File: config.mk
export PLATFORM = asap7
export DESIGN_NAME = ram_arbiter
export DESIGN_NICKNAME = d
export VERILOG_FILES = /design/src/rtl/ram_arb_pkg.sv /design/src/rtl/rr_arb2.sv /design/src/rtl/ram_arbiter.sv
export SDC_FILE = /design/constraint.sdc
export NUM_CORES = 1
export LEC_CHECK = 0
export ABC_AREA = 0
export BUFFER_PORTS_ARGS = -buffer_cell BUFx2_ASAP7_75t_R
export CAP_MARGIN = 20
export CORE_MARGIN = 1
export CORE_UTILIZATION = 48
export CORNER = TC
export CTS_CLUSTER_DIAMETER = 15
export DETAILED_ROUTE_END_ITERATION = 8
export GPL_ROUTABILITY_DRIVEN = 0
export HOLD_SLACK_MARGIN = 5.0
export PLACE_DENSITY = 0.83
export SLEW_MARGIN = 15
export SYNTH_ARGS = -nofsm -noshare
export SYNTH_HDL_FRONTEND = slang
export SYNTH_SLANG_ARGS = --single-unit
export TNS_END_PERCENT = 20
File: constraint.sdc
# times in ps, capacitances in fF
create_clock -name clk -period 290 [get_ports clk]
set_input_delay 72.5 -clock clk [delete_from_list [all_inputs] [get_ports clk]]
set_output_delay 72.5 -clock clk [all_outputs]
set_load 0.5 [all_outputs]
File: src/rtl/ram_arb_pkg.sv
// Shared definitions for the two-port RAM arbiter: FSM state encoding and default widths.
package ram_arb_pkg;

  localparam int unsigned DefaultAw = 4;
  localparam int unsigned DefaultDw = 8;

  typedef enum logic [1:0] {
    IDLE   = 2'd0,
    SETUP  = 2'd1,
    ACCESS = 2'd2
  } state_t;

endpackage

File: src/rtl/rr_arb2.sv
// Two-way round-robin winner select; last = 1 means port 1 was served most recently.
module rr_arb2 (
  input  logic req0,
  input  logic req1,
  input  logic last,
  output logic winner
);

  // A lone requester always wins; on a tie the port not served last wins.
  assign winner = (req0 && req1) ? ~last : req1;

endmodule

File: src/rtl/ram_arbiter.sv
// Arbitrates two requesters onto one external RAM with a fixed IDLE/SETUP/ACCESS sequence.
module ram_arbiter
  import ram_arb_pkg::*;
#(
  parameter int unsigned AW = DefaultAw,
  parameter int unsigned DW = DefaultDw
) (
  input  logic          clk,
  input  logic          rst,
  input  logic          req0,
  input  logic          req1,
  input  logic          we0,
  input  logic          we1,
  input  logic [AW-1:0] addr0,
  input  logic [AW-1:0] addr1,
  input  logic [DW-1:0] wdata0,
  input  logic [DW-1:0] wdata1,
  output logic          gnt0,
  output logic          gnt1,
  output logic          done0,
  output logic          done1,
  output logic [DW-1:0] rdata,
  output logic [AW-1:0] ram_addr,
  output logic          ram_cs,
  output logic          ram_oa,
  output logic          ram_wa,
  output logic [DW-1:0] bus_out,
  output logic          bus_oe,
  input  logic [DW-1:0] bus_in
);

  state_t        state_q, state_d;
  logic          last_q;
  logic          sel_q;
  logic          we_q;
  logic [AW-1:0] addr_q;
  logic [DW-1:0] wdata_q;
  logic [DW-1:0] rdata_q;
  logic          done0_q, done1_q;
  logic          win;
  logic          grant;

  rr_arb2 u_rr_arb2 (
    .req0   (req0),
    .req1   (req1),
    .last   (last_q),
    .winner (win)
  );

  assign grant = (state_q == IDLE) && (req0 || req1);

  always_comb begin
    state_d = state_q;
    unique case (state_q)
      IDLE:    if (req0 || req1) state_d = SETUP;
      SETUP:   state_d = ACCESS;
      ACCESS:  state_d = IDLE;
      default: state_d = IDLE;
    endcase
  end

  always_ff @(posedge clk or posedge rst) begin
    if (rst) begin
      state_q <= IDLE;
      last_q  <= 1'b1;
      sel_q   <= 1'b0;
      we_q    <= 1'b0;
      addr_q  <= '0;
      wdata_q <= '0;
      rdata_q <= '0;
      done0_q <= 1'b0;
      done1_q <= 1'b0;
    end else begin
      state_q <= state_d;
      done0_q <= (state_q == ACCESS) && !sel_q;
      done1_q <= (state_q == ACCESS) && sel_q;
      if (grant) begin
        last_q  <= win;
        sel_q   <= win;
        we_q    <= win ? we1 : we0;
        addr_q  <= win ? addr1 : addr0;
        wdata_q <= win ? wdata1 : wdata0;
      end
      if ((state_q == ACCESS) && !we_q) rdata_q <= bus_in;
    end
  end

  assign gnt0     = grant && !win;
  assign gnt1     = grant && win;
  assign done0    = done0_q;
  assign done1    = done1_q;
  assign rdata    = rdata_q;
  assign ram_addr = addr_q;
  assign bus_out  = wdata_q;
  assign ram_cs   = (state_q == SETUP) || (state_q == ACCESS);
  // Output enable only in ACCESS of a read, so bus_oe and ram_oa never overlap.
  assign ram_oa   = (state_q == ACCESS) && !we_q;
  assign ram_wa   = (state_q == ACCESS) && we_q;
  assign bus_oe   = ram_cs && we_q;

endmodule

Word level (Yosys, flattened, before mapping)
Index checks and enable logic that the tools add are counted.
{"block": "classes", "add_sub_neg": 0, "mul": 0, "div": 0, "n_lt_le_gt_ge": 0, "n_eq_ne": 3, "shift": 0, "muxes": 6, "bitwise_logic": 1, "reduce_logical": 15}
{"op": "1-bit logical AND", "count": 9}
{"op": "8-bit 2-to-1 mux", "count": 1}
{"op": "4-bit 2-to-1 mux", "count": 1}
{"op": "2-bit one-hot mux with 2 select lines", "count": 1}
{"op": "1-bit zero test", "count": 3}
{"op": "2-bit by 1-bit == test with 1-bit output, second input constant", "count": 1}
{"op": "2-bit == test, second input constant", "count": 1}
{"op": "2-bit zero test", "count": 1}
{"op": "1-bit logical OR", "count": 2}
{"op": "1-bit 2-to-1 mux", "count": 2}
{"op": "2-bit 2-to-1 mux", "count": 1}
{"op": "2-bit by 1-bit inequality test with 1-bit output, second input constant", "count": 1}
{"op": "1-bit inverter", "count": 1}
{"block": "totals", "ff_bits": 27, "latchBits": 0, "ramBits": 0, "rom_bits": 0, "in_bits": 38, "out_inout_bits": 28, "elab_cells": 34, "memories": 0}

Depth between registers and ports, before layout
Gate-level depths: netlist of run 1.
{"block": "logic_depth", "word_depth": 4, "depth_mapped": 5, "mapped_depth_nobuf": 3}

Hierarchy
A second synthesis of run 1 with hierarchy kept.
{"block": "hier_totals", "cells_unflattened": 160, "hier_area_um2": 21.068}
{"module": "ram_arbiter", "n_inst": 1, "cells_per_inst": 158, "area_per_inst_um2": 20.893, "seq_area_each_um2": 10.235}
{"module": "rr_arb2", "n_inst": 1, "cells_per_inst": 2, "area_per_inst_um2": 0.175, "seq_area_each_um2": 0.000}

Worst setup path before layout of run 1
OpenSTA, ideal clock, no wires.
{"block": "synth_timing", "path_kind": "flip-flop to output port", "start": "reg state_q[0]", "end": "out gnt1", "arrival_ps": 176.2, "t_required_ps": 217.5, "setup_slack_ps": 41.3, "stages_incl_launch_ff": 5, "path_buffers": 2, "cell_sequence": "DFFASRHQNx1 -> AND2x4 -> OA211x2 -> BUFx6f -> BUFx12f"}
{"block": "synth_between", "elab_chain_cells": 3}
{"element": "start: declaration", "line_no": "ram_arbiter.sv:32", "rtl": "state_t state_q, state_d;"}
{"element": "start signal: assignment", "line_no": "ram_arbiter.sv:74", "rtl": "state_q <= state_d;"}
{"element": "2-bit zero test", "line_no": "ram_arbiter.sv:50", "rtl": "assign grant = (state_q == IDLE) && (req0 || req1);"}
{"element": "1-bit logical AND", "line_no": "ram_arbiter.sv:50"}
{"element": "1-bit logical AND", "line_no": "ram_arbiter.sv:89", "rtl": "assign gnt1 = grant && win;"}
{"element": "end: declaration", "line_no": "ram_arbiter.sv:19", "rtl": "output logic gnt1,"}
No other way between the ends.

Worst setup path in the final report of run 1
{"block": "layout_timing", "start": "reg state_q[1]", "end": "out ram_oa"}
{"block": "layout_between", "elab_chain_cells": 2}
{"element": "2-bit == test", "line_no": "ram_arbiter.sv:97", "rtl": "assign ram_oa = (state_q == ACCESS) && !we_q;"}
{"element": "1-bit logical AND", "line_no": "ram_arbiter.sv:97"}
{"element": "end: declaration", "line_no": "ram_arbiter.sv:25", "rtl": "output logic ram_oa,"}
No other way between the ends.

==> results.json, run 1 <==
{
  "first_global_vias": 1500,
  "rows": 22,
  "cts_max_path_buffers": 2,
  "cp_common_cell": "BUFx3",
  "final_common_cell": "BUFx2",
  "antenna_left": 0,
  "seq_area_frac_synth": 0.5523,
  "drive_above_1_share": 0.4626,
  "synth_cell_types": 18,
  "drc": 0,
  "netlist_area_um2": 18.53,
  "antennaDiodeCount": 0,
  "min_period_over_period": 1.010,
  "crit_type": "reg -> out",
  "cap_viol_max_count": 0,
  "synth_top_area_frac": 0.5523,
  "ys_ff_latch": 27,
  "tritoncts": "done",
  "path_cells": "BUFx3, OR3x1, INVx1, BUFx3",
  "failed_checks": "setup timing",
  "io_pins": 66,
  "hold_violations": 0,
  "nets": 253,
  "root_buffer": "BUFx2",
  "drt-total-wl_um": 397,
  "synth_top_area_cell": "DFFASRHQNx1",
  "grt_pass1_wl_um": 646,
  "area_growth_pct": 40.76,
  "holdBufCountCts": 0,
  "total_power_mw": 0.5433,
  "numClockSinks": 27,
  "finClkSkew_ps": 5.661,
  "relSlewSlack": 0.6734,
  "vias": 1450,
  "synth.avg_cell_area_um2": 0.1570,
  "port_buffers": 65,
  "clk_latency_ps": 51,
  "timing.fmax_mhz": 3415,
  "start_util": 0.5068,
  "synth_top_cells_by_area": "DFFASRHQNx1, AO222x2, INVx1",
  "crit_arrival_ps": 220,
  "dieArea_um2": 67.45,
  "wl_per_cell_um": 1.539,
  "post-dp-hpwl_um": 330.6,
  "drtIter0Drc": 37,
  "cp_slowest_stage_delay_ps": 81,
  "ctsHtreeMaxLevel": 1,
  "viasPerCell": 5.620,
  "fin_setup_tns_ps": -7.960,
  "outcome": "complete, but fails checks",
  "critPathTopFamily": "flip-flops",
  "layout_setup_ws_ps": -2.843,
  "firstDrtPassIters": 4,
  "maxSlewViolCount": 0,
  "layout_common_cells": "BUFx2, INVx1, DFFASRHQNx1, TIEHIx1, AO222x2",
  "tightestPinTransition_ps": 104.5,
  "numCtsBuffers": 3,
  "netlist_instances": 118,
  "finalSetupViolations": 3,
  "required_ps": 218,
  "post-route-min-period_ps": 292.8,
  "p_per_area_nw_per_um2": 20830,
  "path_buf_inv": 3,
  "vdd_ir_drop_max_mv": 5.814,
  "yosysWarnings": 1,
  "grt_max_degree": 18,
  "leakagePower_nw": 17.04,
  "gr-total-overflow": 0,
  "critical_path.max_fanout": 4,
  "hold_class": "in -> async",
  "fp.dieW_um": 8.213,
  "cts.reportedPaths.clkPinSlew_ps": 45,
  "hold_slack_ps": 33.77,
  "critical_path.slowest_cell": "DFFASRHQNx1",
  "die_y_um": 8.213,
  "rsz0062_at_grt": "yes",
  "startpoint_type": "flip-flop",
  "core_um2": 36.57,
  "end_kind": "output port",
  "grt_use_total": 0.07576
}
## layer usage
layer / wire length (µm) / track usage / share of wire / vias up
M3: 190 / 0.1535 / 0.48 / 105
M4: 54 / 0.04423 / 0.14 / 32
M6: 0 / 0 / 0 / 0
M1: - / - / - / 556
M2: 128 / 0.1389 / 0.32 / 757
M5: 24 / 0.03802 / 0.060 / 0
M7: 0 / 0 / 0 / -
## synthesized netlist by cell type
library cell  instances
AO222x2              13
OAI21x1               1
AO21x1                2
BUFx2                 5
OA211x2               2
AND2x2                2
BUFx6f                2
AOI21x1               8
XOR2x2                1
INVx8                 2
AND4x1                8
TIEHIx1               1
BUFx12f               1
DFFASRHQNx1          27
INVx1                38
AND3x1                3
AND2x4                1
OR3x1                 1
## registers in the layout (all words and copies together), names as in the netlist
name,cells
rdata,8
sel_q,1
done0,1
done1,1
last_q,1
bus_out,8
we_q,1
state_q,2
ram_addr,4
## power by group
group | internal (mW) | total (mW) | switching [mW]
Combinational | 0.152 | 0.274 | 0.122
Sequential | 0.183 | 0.212 | 0.0281
Clock | 0.0252 | 0.0572 | 0.0320
## metrics by stage
stage               setup slack (ps)  instance area [µm²]    util  instances
floorplan                      41.25                19.67       -        144
finish                        -2.843                26.08  0.7133        258
global route                  -10.58                26.08  0.7133        258
global placement               58.19                25.44  0.6958        252
detailed placement             55.91                25.44  0.6958        252
CTS                           -4.373                26.07  0.7129        258
## logic make-up (layout without fill, tap and decap cells)
family	Yosys count	after routing	synth area share
other	1	27	0.002360
xor gates and xnor gates	1	1	0.008655
buffers and inverters	48	118	0.1550
AOI/OAI and AO/OA	26	26	0.2014
DFF	27	27	0.5523
and+or+nand+nor	15	15	0.08025
## area by class of cell
cell class	instances	area, µm²
tap	44	1.283
clock buffer	4	0.4228
tie	27	1.181
multi-input combinational	42	5.380
sequential	27	10.24
timing repair buffer	74	5.628
inverter	40	1.954
fill	192	10.48
## repair_timing
item	in CTS	in global routing
setup buffers	2	0
setup endpoints to repair	3	5
gates resized for setup	2	1
pin swaps	3	1
## final timing paths
| kind | from | to | slack, ps | depth (start not counted) |
|---|---|---|---|---|
| worst max-delay path | state_q[1] | ram_oa | -3 | 4 |
| worst min-delay path | rst | rdata[5] | 34 | 2 |
| worst max register to register | state_q[1] | ram_addr[0] | 61 | 4 |
| worst min register to register | rdata[7] | rdata[7] | 56 | 1 |
| max in group asynchronous | rst | last_q | 169 | 3 |
| min in group clk | addr1[3] | ram_addr[3] | 38 | 2 |
Note: power is estimated with default switching activity, not from simulation.
==> inputs of run 2 (changes only) <==
ABC_AREA = 1   (was 0)
CORE_UTILIZATION = 51   (was 48)
==> run 2 against run 1 <==
Effect of this change:
- the flow still finishes with violations (setup timing)
- non-clock buffer count did not move
- setup slack got worse by 1.2 ps
- sequential power fell by 3%
- flip-flop and latch count did not move
- register-to-register slack got worse by 12 ps
- sequential share of layout area fell by 6.1 points
==> results.json, run 2 <==
{
  "cts.reportedPaths.clkPinSlew_ps": 48,
  "vdd_ir_drop_max_mv": 4.205,
  "area_growth_pct": 29.98,
  "start_util": 0.5437,
  "critical_path.slowest_cell": "DFFASRHQNx1",
  "synth.most_common_cell": "INVx1",
  "synth_top_area_frac": 0.4304,
  "clk_latency_ps": 53,
  "layout_setup_ws_ps": -4.001,
  "rows": 24,
  "crit_arrival_ps": 222,
  "ctsHtreeMaxLevel": 1,
  "post-dp-hpwl_um": 340.4,
  "seq_power_share": 0.372,
  "timing.fmax_mhz": 3401,
  "path_cells": "BUFx3, XOR2x2, AND2x2, BUFx3",
  "root_buffer": "BUFx2",
  "grt_max_degree": 29,
  "numCtsBuffers": 3,
  "startpoint_type": "flip-flop",
  "switchingPower_mw": 0.2154,
  "dieArea_um2": 77.93,
  "drive_above_1_share": 0.2958,
  "total_power_mw": 0.5514,
  "fp.dieW_um": 8.828,
  "seq_area_frac_synth": 0.4304,
  "post-route-min-period_ps": 294.0,
  "cp_common_cell": "BUFx3",
  "yosysWarnings": 1,
  "hold_violations": 0,
  "outcome": "complete, but fails checks",
  "ys_ff_latch": 27,
  "synthTopCellsByCount": "INVx1, NOR2x1, DFFASRHQNx1",
  "multi_input_area_um2": 9.579,
  "netlist_area_um2": 23.78,
  "p_per_area_nw_per_um2": 17840,
  "numClockSinks": 27,
  "holdBufCountCts": 0,
  "drc": 0,
  "first_global_vias": 1697,
  "crit_type": "reg -> out",
  "tightestPinTransition_ps": 139.3,
  "grt_pass1_wl_um": 686,
  "async_flop_share": 1.000,
  "finalCoreUtilization": 0.7067,
  "end_kind": "output port",
  "finalSetupViolations": 1,
  "netlist_instances": 190,
  "core_um2": 43.74,
  "tritoncts": "done",
  "p_int_mw": 0.3360,
  "viasPerCell": 5.148,
  "route.m4.wl_um": 61,
  "synth_flop_cell": "DFFASRHQNx1",
  "die_y_um": 8.828,
  "leakagePower_nw": 19.38,
  "maxSlewViolCount": 0,
  "gr-total-overflow": 0,
  "regArea_um2": 10.24,
  "synth.avg_cell_area_um2": 0.1252,
  "wl_m2_um": 130,
  "rsz0062_at_grt": "yes",
  "power_frac_comb": 0.524,
  "synth_top_cells_by_area": "DFFASRHQNx1, OAI21x1, NOR2x1",
  "finClkSkew_ps": 7.767,
  "route.m3.wl_um": 194,
  "layout_common_cells": "BUFx2, INVx1, NOR2x1, DFFASRHQNx1, TIEHIx1",
  "grt_use_total": 0.06879,
  "synth_top_area_cell": "DFFASRHQNx1",
  "vias": 1709,
  "min_period_over_period": 1.014,
  "port_buffers": 65,
  "top_layer_used": "M5",
  "wl_per_cell_um": 1.232,
  "final_common_cell": "BUFx2",
  "synth_cell_types": 19,
  "relSlewSlack": 0.5647,
  "hold_class": "in -> async",
  "path_buf_inv": 2,
  "failed_checks": "setup timing",
  "drtIter0Drc": 12,
  "firstDrtPassIters": 2,
  "critPathTopFamily": "flip-flops",
  "required_ps": 218,
  "antenna_left": 0,
  "antennaDiodeCount": 0,
  "io_pins": 66,
  "swShare": 0.3907,
  "nets": 323,
  "cts_max_path_buffers": 2,
  "fill_cells": 262,
  "critical_path.max_fanout": 2,
  "power_frac_clock": 0.104,
  "cap_viol_max_count": 0,
  "drt-total-wl_um": 409,
  "cp_slowest_stage_delay_ps": 73
}
-- run 2: cell count changes after synthesis, moves of 2 or more --
cell / change
NOR2x1: +29
NAND2x1: +23
OAI21x1: +21
INVx1: +15
AO222x2: -13
AND4x1: -8
AOI21x1: +5
BUFx2: -4
BUFx3: +2
BUFx6f: +2
INVx8: -2
OA211x2: -2
-- run 2: cell families (layout without fill, tap and decap cells) --
kind of cell | after synthesis | count (layout) | synth area share
flip-flops | 27 | 27 | 0.4304
AO/OA/AOI/OAI | 37 | 37 | 0.1790
buffers and inverters | 65 | 133 | 0.1649
XOR/XNOR | 1 | 1 | 0.006744
other | 1 | 27 | 0.001839
AND/OR/NAND/NOR | 59 | 59 | 0.2170
-- run 2: per-stage QoR --
step	setup WS, ps	instances	setup TNS [ps]	hold WS, ps	cell area [µm²]
3_3_place_gp	38.04	325	0	55.97	30.17
3_5_place_dp	36.28	325	0	56.51	30.17
4_1_cts	-3.131	332	-3.131	34.89	30.88
5_1_grt	-8.815	332	-19.79	33.53	30.91
2_1_floorplan	42.06	216	0	54.83	24.92
6_report	-4.001	332	-4.001	34.30	30.91
-- run 2: repair_timing --
| item | in CTS | in global routing |
|---|---|---|
| setup endpoints to repair | 2 | 4 |
| setup buffers | 3 | 0 |
| pin swaps | 3 | 1 |
| cloned | 0 | 0 |
| gates resized for setup | 2 | 1 |
-- run 2: cell type report --
cell class	instances	area share
Sequential cell	27	0.3311
Inverter	55	0.07925
Timing Repair Buffer	74	0.1825
Tie cell	27	0.03821
Clock buffer	4	0.01368
Multi-Input combinational cell	97	0.3099
Tap cell	48	0.04528
-- run 2: path summary, 6_finish.rpt --
kind                            startpoint           to  slack, ps  cells past startpoint
worst min-delay path                   rst   state_q[1]         34                      2
max in group asynchronous              rst       last_q        170                      3
worst max-delay path            state_q[1]       bus_oe         -4                      4
min in group clk                 bus_in[3]     rdata[3]         35                      3
worst min register to register    rdata[3]     rdata[3]         54                      1
worst max register to register  state_q[1]  ram_addr[0]         49                      5
-- run 2: power by group through the flow --
stage | combinational [mW] | clock, mW | sequential (mW)
3_3_place_gp | 0.276 | 0 | 0.210
5_1_grt | 0.308 | 0.0608 | 0.208
4_1_cts | 0.292 | 0.0578 | 0.206
3_5_place_dp | 0.280 | 0 | 0.211
6_report | 0.289 | 0.0571 | 0.205
2_1_floorplan | 0.226 | 0 | 0.208
-- run 2: layer usage --
| layer | up-vias | GRT usage |
|---|---|---|
| M3 | 115 | 0.1406 |
| M5 | 0 | 0.02506 |
| M4 | 30 | 0.03725 |
| M6 | 0 | 0 |
| M2 | 859 | 0.1331 |
| M7 | - | 0 |
| M1 | 705 | - |
-- run 2: worst register-to-register path: cells and delay by family, from the launching register on --
kind,cells,stage delay [ps]
and+or+nand+nor,3,78
AOI/OAI and AO/OA,1,12
buffers and inverters,1,56
DFF,1,73
